<file path="src/rtl/linebuf_arbiter_pkg.sv">
// linebuf_pkg: shared types, default sizes and row mapping
// for the line-buffer arbiter.
package linebuf_pkg;

  localparam int LB_IMG_W    = 640;
  localparam int LB_NUM_ROWS = 3;
  localparam int LB_DW       = 16;

  typedef enum logic [1:0] {
    IDLE,
    WRITE,
    READ,
    READ_WAIT
  } state_t;

  // logical row r (0 = oldest) to physical line
  function automatic int unsigned phys_row(
    input int unsigned wr_row,
    input int unsigned r,
    input int unsigned n = LB_NUM_ROWS
  );
    int unsigned s;
    s = wr_row + 1 + r;
    if (s >= n) s = s - n;
    if (s >= n) s = s - n;
    return s;
  endfunction

endpackage

</file>
<file path="src/rtl/linebuf_arbiter_if.sv">
// linebuf_if: capture-write and window-read handshakes
// between the requesters (master) and the arbiter (slave).
interface linebuf_if
  import linebuf_pkg::*;
#(
  parameter int DW = LB_DW,
  parameter int CW = $clog2(LB_IMG_W),
  parameter int RW = $clog2(LB_NUM_ROWS)
) ();

  logic          wr_req;
  logic [DW-1:0] wr_data;
  logic          wr_ack;
  logic          rd_req;
  logic [RW-1:0] rd_row;
  logic [CW-1:0] rd_col;
  logic          rd_ack;
  logic [DW-1:0] rd_data;
  logic          rd_err;

  modport master (
    output wr_req, wr_data,
    output rd_req, rd_row, rd_col,
    input  wr_ack, rd_ack,
    input  rd_data, rd_err
  );

  modport slave (
    input  wr_req, wr_data,
    input  rd_req, rd_row, rd_col,
    output wr_ack, rd_ack,
    output rd_data, rd_err
  );

endinterface

</file>
<file path="src/rtl/linebuf_arbiter_grant.sv">
// linebuf_grant: picks write or read from the armed requests.
// LINEBUF_ARB_RR_EN: alternate on contention, else write wins.
module linebuf_grant (
  input  logic wr,
  input  logic rd,
  input  logic last_rd,
  output logic gnt_wr,
  output logic gnt_rd
);

`ifdef LINEBUF_ARB_RR_EN
  always_comb begin
    gnt_wr = wr & (~rd | last_rd);
    gnt_rd = rd & (~wr | ~last_rd);
  end
`else
  logic unused_last;
  assign unused_last = last_rd;

  always_comb begin
    gnt_wr = wr;
    gnt_rd = rd & ~wr;
  end
`endif

endmodule

</file>
<file path="src/rtl/linebuf_arbiter.sv">
// linebuf_arbiter: owns the line-buffer RAM, rotating rows.
// Build with LINEBUF_ARB_RR_EN for round-robin arbitration.
module linebuf_arbiter
  import linebuf_pkg::*;
#(
  parameter int IMG_W    = LB_IMG_W,
  parameter int NUM_ROWS = LB_NUM_ROWS,
  parameter int DW       = LB_DW,
  parameter int CW       = $clog2(IMG_W),
  parameter int RW       = $clog2(NUM_ROWS)
) (
  input  logic             clk_50M,
  input  logic             rst,
  input  logic             frame_start,
  linebuf_if.slave         bus,
  output logic             mem_en,
  output logic             mem_we,
  output logic [RW+CW-1:0] mem_addr,
  output logic [DW-1:0]    mem_wdata,
  input  logic [DW-1:0]    mem_rdata,
  output logic             line_done,
  output logic             win_ready
);

  localparam int unsigned NR = NUM_ROWS;
  localparam int unsigned NW = IMG_W;

  state_t        state;
  logic [CW-1:0] col;
  logic [RW-1:0] wr_row;
  logic [RW-1:0] cnt;
  logic          wr_armed;
  logic          rd_armed;
  logic          last_rd;
  logic          rd_oor;

  logic          gnt_wr;
  logic          gnt_rd;
  logic          last_col;
  logic          last_row;
  logic          rd_bad;
  logic [RW-1:0] rd_phys;

  assign last_col = (col == CW'(IMG_W - 1));
  assign last_row = (wr_row == RW'(NUM_ROWS - 1));
  assign win_ready = (cnt == RW'(NUM_ROWS - 1));

  assign rd_bad = (32'(bus.rd_row) >= NR)
                | (32'(bus.rd_col) >= NW);

  assign rd_phys = RW'(phys_row(32'(wr_row),
                                32'(bus.rd_row), NR));

  linebuf_grant u_grant (
    .wr      (bus.wr_req & wr_armed),
    .rd      (bus.rd_req & rd_armed),
    .last_rd (last_rd),
    .gnt_wr  (gnt_wr),
    .gnt_rd  (gnt_rd)
  );

  always_ff @(posedge clk_50M) begin
    if (rst) begin
      state       <= IDLE;
      mem_en      <= 1'b0;
      mem_we      <= 1'b0;
      mem_addr    <= '0;
      mem_wdata   <= '0;
      line_done   <= 1'b0;
      bus.wr_ack  <= 1'b0;
      bus.rd_ack  <= 1'b0;
      bus.rd_err  <= 1'b0;
      bus.rd_data <= '0;
      col         <= '0;
      wr_row      <= '0;
      cnt         <= '0;
      wr_armed    <= 1'b1;
      rd_armed    <= 1'b1;
      last_rd     <= 1'b1;
      rd_oor      <= 1'b0;
    end else begin
      mem_en     <= 1'b0;
      mem_we     <= 1'b0;
      line_done  <= 1'b0;
      bus.wr_ack <= 1'b0;
      bus.rd_ack <= 1'b0;
      bus.rd_err <= 1'b0;

      unique case (state)
        IDLE: begin
          if (gnt_wr) begin
            state     <= WRITE;
            mem_en    <= 1'b1;
            mem_we    <= 1'b1;
            mem_addr  <= {wr_row, col};
            mem_wdata <= bus.wr_data;
            last_rd   <= 1'b0;
          end else if (gnt_rd) begin
            // row mapping frozen here, before any later write
            state    <= READ;
            mem_en   <= ~rd_bad;
            mem_addr <= {rd_phys, bus.rd_col};
            rd_oor   <= rd_bad;
            last_rd  <= 1'b1;
          end
        end
        WRITE: begin
          state      <= IDLE;
          bus.wr_ack <= 1'b1;
          wr_armed   <= 1'b0;
          line_done  <= last_col;
          if (last_col) begin
            col    <= '0;
            wr_row <= last_row ? '0 : wr_row + 1'b1;
            if (!win_ready) cnt <= cnt + 1'b1;
          end else begin
            col <= col + 1'b1;
          end
        end
        READ: begin
          state <= READ_WAIT;
        end
        READ_WAIT: begin
          state       <= IDLE;
          bus.rd_ack  <= 1'b1;
          bus.rd_err  <= rd_oor;
          bus.rd_data <= rd_oor ? '0 : mem_rdata;
          rd_armed    <= 1'b0;
        end
      endcase

      // a low request re-arms, even in its ack cycle
      if (!bus.wr_req) wr_armed <= 1'b1;
      if (!bus.rd_req) rd_armed <= 1'b1;

      if (frame_start) begin
        col    <= '0;
        wr_row <= '0;
        cnt    <= '0;
      end
    end
  end

endmodule

</file>
<file path="src/flat_wrapper.sv">
// flat-port wrapper written by rule: the top's interface ports become plain ports
module linebuf_arbiter_flat import linebuf_pkg::*;
#(
  parameter int IMG_W    = LB_IMG_W,
  parameter int NUM_ROWS = LB_NUM_ROWS,
  parameter int DW       = LB_DW,
  parameter int CW       = $clog2(IMG_W),
  parameter int RW       = $clog2(NUM_ROWS)
)
  (clk_50M, rst, frame_start, mem_en, mem_we, mem_addr, mem_wdata, mem_rdata, line_done, win_ready, bus_wr_req, bus_wr_data, bus_rd_req, bus_rd_row, bus_rd_col, bus_wr_ack, bus_rd_ack, bus_rd_data, bus_rd_err);
  linebuf_if #(.DW(DW), .CW(CW), .RW(RW)) bus_i ();
  input  logic clk_50M;
  input  logic rst;
  input  logic frame_start;
  output logic mem_en;
  output logic mem_we;
  output logic [RW+CW-1:0] mem_addr;
  output logic [DW-1:0] mem_wdata;
  input  logic [DW-1:0] mem_rdata;
  output logic line_done;
  output logic win_ready;
  input wire logic [$bits(bus_i.wr_req)-1:0] bus_wr_req;
  input wire logic [$bits(bus_i.wr_data)-1:0] bus_wr_data;
  input wire logic [$bits(bus_i.rd_req)-1:0] bus_rd_req;
  input wire logic [$bits(bus_i.rd_row)-1:0] bus_rd_row;
  input wire logic [$bits(bus_i.rd_col)-1:0] bus_rd_col;
  output wire logic [$bits(bus_i.wr_ack)-1:0] bus_wr_ack;
  output wire logic [$bits(bus_i.rd_ack)-1:0] bus_rd_ack;
  output wire logic [$bits(bus_i.rd_data)-1:0] bus_rd_data;
  output wire logic [$bits(bus_i.rd_err)-1:0] bus_rd_err;
  assign bus_i.wr_req = bus_wr_req;
  assign bus_i.wr_data = bus_wr_data;
  assign bus_i.rd_req = bus_rd_req;
  assign bus_i.rd_row = bus_rd_row;
  assign bus_i.rd_col = bus_rd_col;
  assign bus_wr_ack = bus_i.wr_ack;
  assign bus_rd_ack = bus_i.rd_ack;
  assign bus_rd_data = bus_i.rd_data;
  assign bus_rd_err = bus_i.rd_err;
  linebuf_arbiter #(.IMG_W(IMG_W), .NUM_ROWS(NUM_ROWS), .DW(DW), .CW(CW), .RW(RW)) u_core (.clk_50M(clk_50M), .rst(rst), .frame_start(frame_start), .bus(bus_i), .mem_en(mem_en), .mem_we(mem_we), .mem_addr(mem_addr), .mem_wdata(mem_wdata), .mem_rdata(mem_rdata), .line_done(line_done), .win_ready(win_ready));
endmodule
</file>
<file path="config.mk">
export PLATFORM = asap7
export DESIGN_NAME = linebuf_arbiter_flat
export DESIGN_NICKNAME = d
export VERILOG_FILES = /design/src/rtl/linebuf_arbiter_pkg.sv /design/src/rtl/linebuf_arbiter_if.sv /design/src/rtl/linebuf_arbiter_grant.sv /design/src/rtl/linebuf_arbiter.sv /design/src/flat_wrapper.sv
export SDC_FILE = /design/constraint.sdc
export NUM_CORES = 1
export LEC_CHECK = 0
export BUFFER_PORTS_ARGS = -buffer_cell BUFx4_ASAP7_75t_R
export CAP_MARGIN = 20
export CORE_ASPECT_RATIO = 2
export CORE_UTILIZATION = 58
export CORNER = TC
export CTS_BUF_LIST = BUFx4_ASAP7_75t_R BUFx8_ASAP7_75t_R
export DETAILED_ROUTE_END_ITERATION = 12
export MAX_ROUTING_LAYER = M5
export PLACE_DENSITY_LB_ADDON = 0.2
export SLEW_MARGIN = 20
export SYNTH_ARGS = -nofsm -noshare
export SYNTH_HDL_FRONTEND = slang
export SYNTH_SLANG_ARGS = --single-unit
</file>
<file path="constraint.sdc">
# times in ps, capacitances in fF
create_clock -name clk_50M -period 600 [get_ports clk_50M]
set_input_delay 60 -clock clk_50M [delete_from_list [all_inputs] [get_ports clk_50M]]
set_output_delay 60 -clock clk_50M [all_outputs]
set_load 2 [all_outputs]
</file>
==> results of run 1 <==
## stage by stage
stage                     total power, mW  utilization  instance area [um2]  setup slack, ps
after detailed placement            0.214        0.757                 54.4              236
after global placement              0.213        0.757                 54.4              242
after CTS                           0.289        0.776                 55.7              252
after floorplan                     0.191            -                 43.0              310
final                               0.288        0.776                 55.7              253
after global routing                0.296        0.776                 55.7              235
## worst max-delay path: cells and delay by family, from the launching register on
family | cells | cell delay [ps]
and+or+nand+nor | 3 | 222
DFF | 1 | 57
buffers and inverters | 1 | 15
AOI/OAI and AO/OA | 1 | 41
## Yosys cell counts
cell type	count	share of area
AND2x2	7	0.014
AND3x1	8	0.016
AND4x1	2	0.0047
AND4x2	1	0.0027
AO21x1	6	0.012
AO32x1	16	0.043
AOI211x1	10	0.041
AOI21x1	4	0.011
AOI221x1	1	0.0047
BUFx2	17	0.029
BUFx3	1	0.0020
DFFHQNx1	69	0.47
INVx1	68	0.069
NAND2x1	42	0.085
NOR2x1	7	0.014
NOR3x1	1	0.0037
OA211x2	33	0.089
OA21x2	3	0.0071
OAI21x1	2	0.0054
OR2x2	4	0.0081
OR2x4	1	0.0027
OR3x1	9	0.018
OR4x1	5	0.012
OR4x2	3	0.0081
OR5x1	2	0.0054
XNOR2x1	1	0.0041
XNOR2x2	3	0.011
XOR2x2	2	0.0075
## cell families (layout without fill, tap and decap cells)
kind of cell,count (synthesis),in the layout
AND/OR/NAND/NOR,92,92
flip-flops,69,69
XOR/XNOR,6,6
buffers and inverters,86,182
AO/OA/AOI/OAI,75,75
## layer usage
metal	GRT usage	vias up	wire [um]
M1	-	1280	-
M2	0.171	1553	271
M3	0.205	165	438
M4	0.0315	60	64
M5	0.0507	0	65
M6	-	0	0
M7	-	-	0
## placed cells by master (no fill, tap or decap), types with 3 or more instances in the layout
cell type  synthesis  final
BUFx4              0    109
DFFHQNx1          69     69
INVx1             68     68
NAND2x1           42     42
OA211x2           33     33
AO32x1            16     16
AOI211x1          10     10
OR3x1              9      9
AND3x1             8      8
NOR2x1             7      7
AND2x2             7      7
AO21x1             6      6
OR4x1              5      5
OR2x2              4      4
AOI21x1            4      4
INVx2              0      4
OR4x2              3      3
OA21x2             3      3
XNOR2x2            3      3
## state kept, by name, indices dropped and copies added (netlist names)
name                count
u_core.bus.rd_data     16
u_core.wr_row           2
u_core.col             10
u_core.cnt              2
u_core.rd_armed         1
u_core.mem_wdata       16
u_core.bus.wr_ack       1
u_core.mem_we           1
u_core.state            2
u_core.bus.rd_err       1
u_core.bus.rd_ack       1
u_core.rd_oor           1
u_core.mem_addr        12
u_core.line_done        1
u_core.mem_en           1
u_core.wr_armed         1
## power breakdown
group	switching, mW	total (mW)	internal (mW)
clock network	0.0475	0.0801	0.0326
registers	0.00600	0.152	0.146
logic	0.0248	0.0556	0.0308
total	0.0783	0.288	0.210
## final cells by class
cell class,instances,area [um2],area share
multi-input combinational,173,18.6,0.334
inverter,68,2.97,0.0534
sequential,69,20.1,0.361
clock buffer,10,1.02,0.0183
timing repair buffer,99,10.1,0.181
tap,88,2.57,0.0460
clock inverter,5,0.335,0.00602
## final timing paths
check / endpoint / slack (ps) / cells after the start
hold / removal: u_core.bus.rd_data[13] / 28 / 2
setup reg to reg: u_core.mem_wdata[5] / 253 / 5
setup / recovery: u_core.mem_wdata[5] / 253 / 5
hold reg to reg: u_core.mem_addr[7] / 58 / 1
==> impl_metrics.py, run 1 <==
metrics = {
    "layout": {
        "antenna_cells": 0,
        "final_cells": 512,
        "drive_gt1_frac": 0.403,
        "finalNetCount": 469,
        "syn2layout_area_growth_pct": 29.5,
        "n_fill_cell": 360,
    },
    "global_routing": {
        "grt_overflow_total": 0,
        "track_usage": 0.123,
        "grt_first_pass_wirelength_um": 1360,
        "grt_pass1_vias": 3077,
        "grt_max_degree": 35,
    },
    "timing": {
        "holdWs_ps": 27.7,
        "drv_slew": 0,
        "fmax_mhz": 2880,
        "setup_violations": 0,
        "worst_pin_slew_ps": 216,
        "rsz0062_at_grt": "no",
        "finalHoldViolCount": 0,
        "post-route-period-util": 0.579,
        "min_period_ps": 347,
        "tns_ps": 0,
        "finClkSkew_ps": 3.51,
        "maxSlewHeadroom": 0.324,
    },
    "floorplan": {
        "die_y_um": 14.2,
        "die_x_um": 8.09,
        "fp.dieArea_um2": 115,
        "ios": 100,
        "num_rows": 44,
        "initial_utilization": 0.599,
        "core-area_um2": 71.9,
    },
    "setup_path": {
        "worst-endpoint-arrival_ps": 404,
        "reg2reg_from": "u_core.wr_armed",
        "path_max_fanout": 34,
        "critPathLaunchType": "flop",
        "setup.worst_path.end_class": "flop",
        "cpMostUsedCell": "NAND2x1",
        "cp.required_ps": 657,
        "crit_start": "u_core.wr_armed",
        "worstPathCellList": "INVx1, NAND2x1, OR2x2, NAND2x1, OA211x2",
        "criticalPathCategory": "reg -> reg",
        "cpPeakStageDelay_ps": 106,
        "cp_slowest_cell": "OR2x2",
    },
    "synthesis": {
        "synth_cells": 328,
        "yosysWarnings": 1,
        "ys_seq_area_frac": 0.468,
        "yosys.area_share.simple": 0.196,
        "synth_comb_area_leader": "compound AO/OA/AOI/OAI gates",
        "syn_nets": 377,
        "synthXorXnorAreaFrac": 0.0227,
        "synth_area_um2": 43.0,
        "synthAdderAreaFrac": 0,
        "ys_types": 28,
        "synth-compound-area-share": 0.214,
        "synth-seq-cells": 69,
        "syn_avg_cell_area_um2": 0.131,
    },
    "min_path": {
        "hp-class": "in -> reg",
        "min_from": "mem_rdata[13]",
    },
    "clock_network": {
        "cts_buffers": 9,
        "clock_latency_ps": 62,
        "ctsHoldBuffers": 0,
        "htreeDepth": 3,
        "cts_tree": "done",
        "cts.reportedPaths.clkPinSlew_ps": 22,
        "clockBufferDepth": 2,
        "clkSinkCount": 69,
        "ctsRootBufferMaster": "BUFx4",
        "postCtsSetupBuffers": 0,
        "post_cts_resized": 0,
    },
    "power": {
        "pwr_density_cell_mw_per_mm2": 5170,
        "power.leakage_nw": 50.5,
        "ir_drop_mv": 1.19,
    },
    "detailed_routing": {
        "dr.pass1.iters": 4,
        "vias": 3058,
        "wire_per_inst_um": 1.64,
        "drc": 0,
        "finalWirelength_um": 839,
        "routed_via_density": 5.97,
        "drt_iter0_markers": 40,
        "antenna_left": 0,
    },
    "place": {
        "dp.cells": 497,
        "portBuffers": 99,
        "place_congestion": 0.531,
        "hpwlAfterDp_um": 653,
    },
    "flow_run": {
        "cap_violations": 0,
    },
    "status": {
        "status": "complete, no violations",
    },
}
Power figures use the tool's default switching activity.
==> inputs of run 2 (changes only) <==
--- a/config.mk
+++ b/config.mk
@@ -5,10 +5,11 @@
 export SDC_FILE = /design/constraint.sdc
 export NUM_CORES = 1
 export LEC_CHECK = 0
+export ABC_AREA = 1
 export BUFFER_PORTS_ARGS = -buffer_cell BUFx4_ASAP7_75t_R
 export CAP_MARGIN = 20
 export CORE_ASPECT_RATIO = 2
-export CORE_UTILIZATION = 58
+export CORE_UTILIZATION = 55
 export CORNER = TC
 export CTS_BUF_LIST = BUFx4_ASAP7_75t_R BUFx8_ASAP7_75t_R
 export DETAILED_ROUTE_END_ITERATION = 12
==> constraint.sdc (replaced) <==
# times in ps, capacitances in fF
create_clock -name clk_50M -period 330 [get_ports clk_50M]
set_input_delay 33 -clock clk_50M [delete_from_list [all_inputs] [get_ports clk_50M]]
set_output_delay 33 -clock clk_50M [all_outputs]
set_load 2 [all_outputs]
==> run 2 against run 1 <==
Net effect:
- non-clock buffer count up 34
- critical endpoint is now u_core.cnt[0]
- core utilization down 2.2 points
- flip-flop and latch count stayed put
- first-iteration DRC count rose by 45%
- setup slack worse by 190 ps
- cell count grew 13%
- critical path depth grew 2
==> impl_metrics.py, run 2 <==
metrics = {
    "setup_path": {
        "r2r_cells": 7,
        "worstPathCellList": "INVx4, NAND2x2, NOR2x2, AND3x1, NAND3x2, AND2x4, NOR2x2",
        "path_max_fanout": 7,
        "timing.rr.end": "u_core.cnt[0]",
        "cpMostUsedCell": "NOR2x2",
        "cp.required_ps": 383,
        "cp_slowest_cell": "DFFHQNx1",
        "reg2reg_from": "u_core.state[0]",
        "worst_path_dominant_cell_family": "simple AND/OR/NAND/NOR gates",
        "criticalPathCategory": "reg -> reg",
        "reg2reg_slack_ps": 59,
        "critPathLaunchType": "flop",
        "worst-endpoint-arrival_ps": 324,
        "setup.worst_path.end_class": "flop",
        "critPathBufInv": 1,
        "cpPeakStageDelay_ps": 82,
    },
    "power": {
        "power.leakage_nw": 56.0,
        "pwr_density_cell_mw_per_mm2": 9100,
        "ir_drop_mv": 2.90,
    },
    "clock_network": {
        "clockBufferDepth": 2,
        "post_cts_resized": 0,
        "cts_tree": "done",
        "clock_latency_ps": 61,
        "htreeDepth": 3,
        "cts.reportedPaths.clkPinSlew_ps": 22,
        "ctsRootBufferMaster": "BUFx4",
        "clkSinkCount": 69,
        "cts_buffers": 9,
    },
    "synthesis": {
        "synth_top_area_share": 0.444,
        "synth_area_leaders": "DFFHQNx1, OA21x2, INVx1",
        "ys_seq_area_frac": 0.444,
        "ys_top_cells_by_count": "INVx1, DFFHQNx1, OA21x2",
        "synth_cells": 354,
        "ys.flop_type": "DFFHQNx1",
        "synth_area_leader_cell": "DFFHQNx1",
        "syn_avg_cell_area_um2": 0.128,
        "yosysWarnings": 1,
        "yosysMostFrequentCell": "INVx1",
        "syn_nets": 403,
        "ys_types": 30,
        "async_flop_share": 0,
        "synth_area_um2": 45.3,
        "synth-seq-cells": 69,
    },
    "layout": {
        "drive_gt1_frac": 0.462,
        "largestRegisters": "u_core.bus.rd_data x16, u_core.mem_wdata x16, u_core.mem_addr x12",
        "final_common_cell": "BUFx4",
        "final_cell_mix": "BUFx4, INVx1, DFFHQNx1",
        "n_fill_cell": 416,
        "finalNetCount": 531,
        "post-route-util": 0.754,
        "antenna_cells": 0,
        "syn2layout_area_growth_pct": 34.5,
    },
    "timing": {
        "worst_pin_slew_ps": 111,
        "min_period_ps": 271,
        "rsz0062_at_grt": "no",
        "finClkSkew_ps": 3.62,
        "maxSlewHeadroom": 0.654,
        "setup_violations": 0,
        "drv_slew": 0,
        "fmax_mhz": 3690,
        "finalHoldViolCount": 0,
        "post-route-period-util": 0.822,
        "tns_ps": 0,
    },
    "floorplan": {
        "die_y_um": 14.8,
        "die_x_um": 8.42,
        "ios": 100,
        "fp.dieArea_um2": 125,
        "initial_utilization": 0.561,
        "num_rows": 47,
        "core-area_um2": 80.9,
    },
    "detailed_routing": {
        "drc": 0,
        "routed_via_density": 5.78,
        "drt_iter0_markers": 58,
        "antenna_left": 0,
        "wire_per_inst_um": 1.60,
        "finalWirelength_um": 931,
        "vias": 3356,
        "dr.pass1.iters": 3,
    },
    "place": {
        "place_congestion": 0.541,
        "portBuffers": 99,
        "hpwlAfterDp_um": 716,
    },
    "min_path": {
        "hp-class": "in -> reg",
        "whs_path_depth": 3,
        "min_from": "bus_wr_req",
        "min_to": "u_core.wr_armed",
    },
    "global_routing": {
        "track_usage": 0.121,
        "grt_pass1_vias": 3240,
        "grt_max_degree": 25,
        "grt_overflow_total": 0,
        "grt_first_pass_wirelength_um": 1460,
    },
    "flow_run": {
        "cap_violations": 0,
    },
    "status": {
        "status": "complete, no violations",
    },
}
[run 2: through the flow]
stage	hold WS, ps	instances	power [mW]	area [um2]	worst slack [ps]
global placement	53.0	533	0.394	57.0	61.2
detailed placement	53.1	533	0.396	57.0	57.5
finish	4.59	581	0.555	61.0	58.6
floorplan	43.8	354	0.353	45.3	95.3
global route	0.681	581	0.569	61.0	46.9
CTS	0.000208	563	0.553	59.7	60.6
[run 2: report_power, final]
part	total [mW]	leakage [nW]	internal, mW	switching, mW
Sequential	0.275	15.3	0.266	0.00868
Clock	0.164	1.93	0.0782	0.0854
Combinational	0.116	38.8	0.0640	0.0523
[run 2: worst max-delay path by stage]
stage                         start             endpoint  slack (ps)  depth (start not counted)
detailed placement  u_core.state[0]        u_core.cnt[0]          58                          7
global route        u_core.wr_armed  u_core.mem_wdata[2]          47                          6
global placement    u_core.state[0]        u_core.cnt[0]          61                          7
CTS                 u_core.state[0]        u_core.cnt[0]          61                          7
floorplan           u_core.state[1]        u_core.col[7]          95                          7
finish              u_core.state[0]        u_core.cnt[0]          59                          7
[run 2: cell families (layout without fill, tap and decap cells)]
logic type	after synthesis	count (layout)	synth area share
AND/OR/NAND/NOR	80	80	0.183
flip-flops	69	69	0.444
XOR/XNOR	2	2	0.00740
AO/OA/AOI/OAI	112	112	0.262
buffers and inverters	91	224	0.104
[run 2: repair_timing]
item | 4_1_cts | 5_1_grt
hold buffers | 14 | 18
endpoints found under the hold margin | 14 | 18
setup buffers | 0 | 0
[run 2: layout make-up]
cell class / count / area (um2) / area share
multi-input cells: 194 / 20.5 / 0.336
flip-flops and latches: 69 / 20.1 / 0.330
repair buffers: 133 / 12.6 / 0.207
inverters: 75 / 3.37 / 0.0552
well taps: 94 / 2.74 / 0.0450
clock buffers: 12 / 1.37 / 0.0225
clock inverters: 4 / 0.262 / 0.00430
[run 2: worst min-delay path, cell delays in order]
cell and delay (ps):
BUFx4 21, NAND2x1 9, AO21x1 18
[run 2: routing by layer]
layer  GRT usage  vias to the layer above  wire length, um
M1             -                     1398                -
M2         0.158                     1708              278
M3         0.208                      186              513
M4        0.0369                       64               80
M5        0.0457                        0               59
M6             -                        0                0
M7             -                        -                0
==> inputs of run 3 (changes only) <==
--- a/config.mk
+++ b/config.mk
@@ -5,11 +5,11 @@
 export SDC_FILE = /design/constraint.sdc
 export NUM_CORES = 1
 export LEC_CHECK = 0
-export ABC_AREA = 1
+export ABC_AREA = 0
 export BUFFER_PORTS_ARGS = -buffer_cell BUFx4_ASAP7_75t_R
 export CAP_MARGIN = 20
 export CORE_ASPECT_RATIO = 2
-export CORE_UTILIZATION = 55
+export CORE_UTILIZATION = 49
 export CORNER = TC
 export CTS_BUF_LIST = BUFx4_ASAP7_75t_R BUFx8_ASAP7_75t_R
 export DETAILED_ROUTE_END_ITERATION = 12
==> constraint.sdc (replaced) <==
# times in ps, capacitances in fF
create_clock -name clk_50M -period 220 [get_ports clk_50M]
set_input_delay 22 -clock clk_50M [delete_from_list [all_inputs] [get_ports clk_50M]]
set_output_delay 22 -clock clk_50M [all_outputs]
set_load 2 [all_outputs]
==> run 3 against run 2 <==
Net effect:
- the flow now finishes with violations (negative setup slack)
- setup slack worse by 110 ps
- combinational power is 64% higher
- critical path type unchanged
- clock-buffer cell count stayed put
- largest cell class is now sequential cells
- cell count up 3.1%
- clock skew increased by 0.24 ps
- die area up 5.3%
- global-route usage is 0.15 points lower
- core utilization shrank 1.1 points
- sequential power increased by 50%
- sequential share of layout area decreased by 1.2 points
- largest power group unchanged
- power increased by 53%
==> impl_metrics.py, run 3 (synthesis results as in run 1) <==
metrics = {
    "clock_network": {
        "htreeDepth": 3,
        "cts_buffers": 9,
        "cts.reportedPaths.clkPinSlew_ps": 23,
        "clock_latency_ps": 62,
        "clockBufferDepth": 2,
        "clkSinkCount": 69,
        "ctsRootBufferMaster": "BUFx4",
        "cts_tree": "done",
    },
    "min_path": {
        "hp-class": "in -> reg",
        "min_from": "mem_rdata[2]",
        "whs_path_depth": 3,
        "min_to": "u_core.bus.rd_data[2]",
    },
    "detailed_routing": {
        "m4WireLength_um": 65,
        "vias": 3485,
        "wire_per_inst_um": 1.58,
        "m2_length_um": 318,
        "finalWirelength_um": 945,
        "drc": 0,
        "m3_length_um": 505,
        "antenna_left": 0,
        "routed_via_density": 5.82,
        "drt_iter0_markers": 54,
        "dr.pass1.iters": 4,
    },
    "timing": {
        "setup_violations": 9,
        "post-route-period-util": 1.23,
        "finalWorstSetupSlack_ps": -51.4,
        "finClkSkew_ps": 3.86,
        "fmax_mhz": 3680,
        "finalHoldViolCount": 0,
        "min_period_ps": 271,
        "worst_pin_slew_ps": 82.6,
        "maxSlewHeadroom": 0.742,
        "rsz0062_at_grt": "yes",
        "drv_slew": 0,
        "holdWs_ps": 5.73,
    },
    "setup_path": {
        "setup.worst_path.end_class": "flop",
        "r2r_cells": 6,
        "crit_start": "u_core.col[2]",
        "criticalPathCategory": "reg -> reg",
        "reg2reg_from": "u_core.col[2]",
        "worst-endpoint-arrival_ps": 322,
        "path_max_fanout": 4,
        "cp.required_ps": 271,
        "critPathLaunchType": "flop",
        "reg2reg_slack_ps": -51,
        "timing.rr.end": "u_core.col[8]",
    },
    "global_routing": {
        "grt_overflow_total": 0,
        "track_usage": 0.120,
        "grt_pass1_vias": 3499,
        "grt_max_degree": 23,
        "grt_first_pass_wirelength_um": 1550,
    },
    "layout": {
        "final_common_cell": "BUFx4",
        "drive_gt1_frac": 0.509,
        "syn2layout_area_growth_pct": 47.4,
        "largestRegisters": "u_core.bus.rd_data x16, u_core.mem_wdata x16, u_core.mem_addr x12",
        "finalNetCount": 547,
        "final_cell_mix": "BUFx4, DFFHQNx1, INVx1",
        "antenna_cells": 0,
    },
    "floorplan": {
        "die_y_um": 15.3,
        "initial_utilization": 0.504,
        "core-area_um2": 85.4,
        "fp.dieArea_um2": 132,
        "ios": 100,
        "num_rows": 48,
        "die_x_um": 8.63,
    },
    "flow_run": {
        "cap_violations": 0,
    },
    "place": {
        "place_congestion": 0.555,
        "dp_slack_ps": -56.6,
        "hpwlAfterDp_um": 693,
        "portBuffers": 99,
    },
    "power": {
        "power.leakage_nw": 61.8,
        "pwr_density_cell_mw_per_mm2": 13400,
        "ir_drop_mv": 3.22,
    },
    "status": {
        "status": "complete, but fails checks",
        "violations": "negative setup slack",
    },
}
## run 3: cell types whose count changed in the layout (fill, tap and decap cells not counted), sizes merged, moves of 4 or more
cell / before / now
NAND2: 27 / 42
OR3: 2 / 9
OR4: 0 / 8
INV: 79 / 72
BUF: 145 / 188
NOR2: 24 / 7
AOI211: 1 / 10
AO21: 18 / 6
OA21: 50 / 3
AOI21: 19 / 5
OA211: 2 / 33
NAND3: 4 / 0
## run 3: worst max-delay path by stage
stage	slack, ps	depth (start not counted)	end
6_report	-51	6	u_core.col[8]
3_5_place_dp	-57	5	u_core.cnt[0]
5_1_grt	-58	6	u_core.col[8]
3_3_place_gp	-53	5	u_core.cnt[0]
2_1_floorplan	-63	5	u_core.wr_row[1]
4_1_cts	-59	5	u_core.cnt[0]
## run 3: layer usage
| layer | part of all wire | global-route usage | vias up |
|---|---|---|---|
| M6 | 0 | - | 0 |
| M4 | 0.069 | 0.0324 | 64 |
| M5 | 0.059 | 0.0392 | 0 |
| M1 | - | - | 1439 |
| M7 | 0 | - | - |
| M3 | 0.53 | 0.205 | 185 |
| M2 | 0.34 | 0.168 | 1797 |
## run 3: cell type report
type	instances	area (um2)
clock inverters	4	0.262
inverters	68	3.02
flip-flops and latches	69	20.1
repair buffers	176	16.8
fillers	433	22.0
well taps	96	2.80
multi-input cells	174	19.0
clock buffers	12	1.37
## run 3: critical path, cell delays in order (launching register included)
cell and delay (ps):
DFFHQNx1 56, OR4x1 47, OR4x2 50, BUFx3 24, OR3x1 33, XNOR2x2 30
AND2x2 19
## run 3: power breakdown
group          total (mW)  internal (mW)  switching, mW
clock network       0.247          0.117          0.130
registers           0.412          0.399         0.0129
logic               0.190          0.109         0.0809
## run 3: what timing repair did
item	in CTS	in global routing
gates resized for setup	4	4
endpoints found under the hold margin	42	0
endpoints found under the setup margin	26	39
setup buffers	3	6
gates cloned	1	1
pin swaps	10	7
hold buffers	36	0
## run 3: metrics by stage
stage / util / instances / area (um2) / power (mW) / TNS, ps
finish: 0.743 / 599 / 63.4 / 0.848 / -419
global placement: 0.677 / 536 / 57.8 / 0.595 / -469
floorplan: - / 328 / 43.5 / 0.526 / -419
global route: 0.743 / 599 / 63.4 / 0.870 / -487
detailed placement: 0.677 / 536 / 57.8 / 0.597 / -504
CTS: 0.733 / 592 / 62.6 / 0.846 / -453
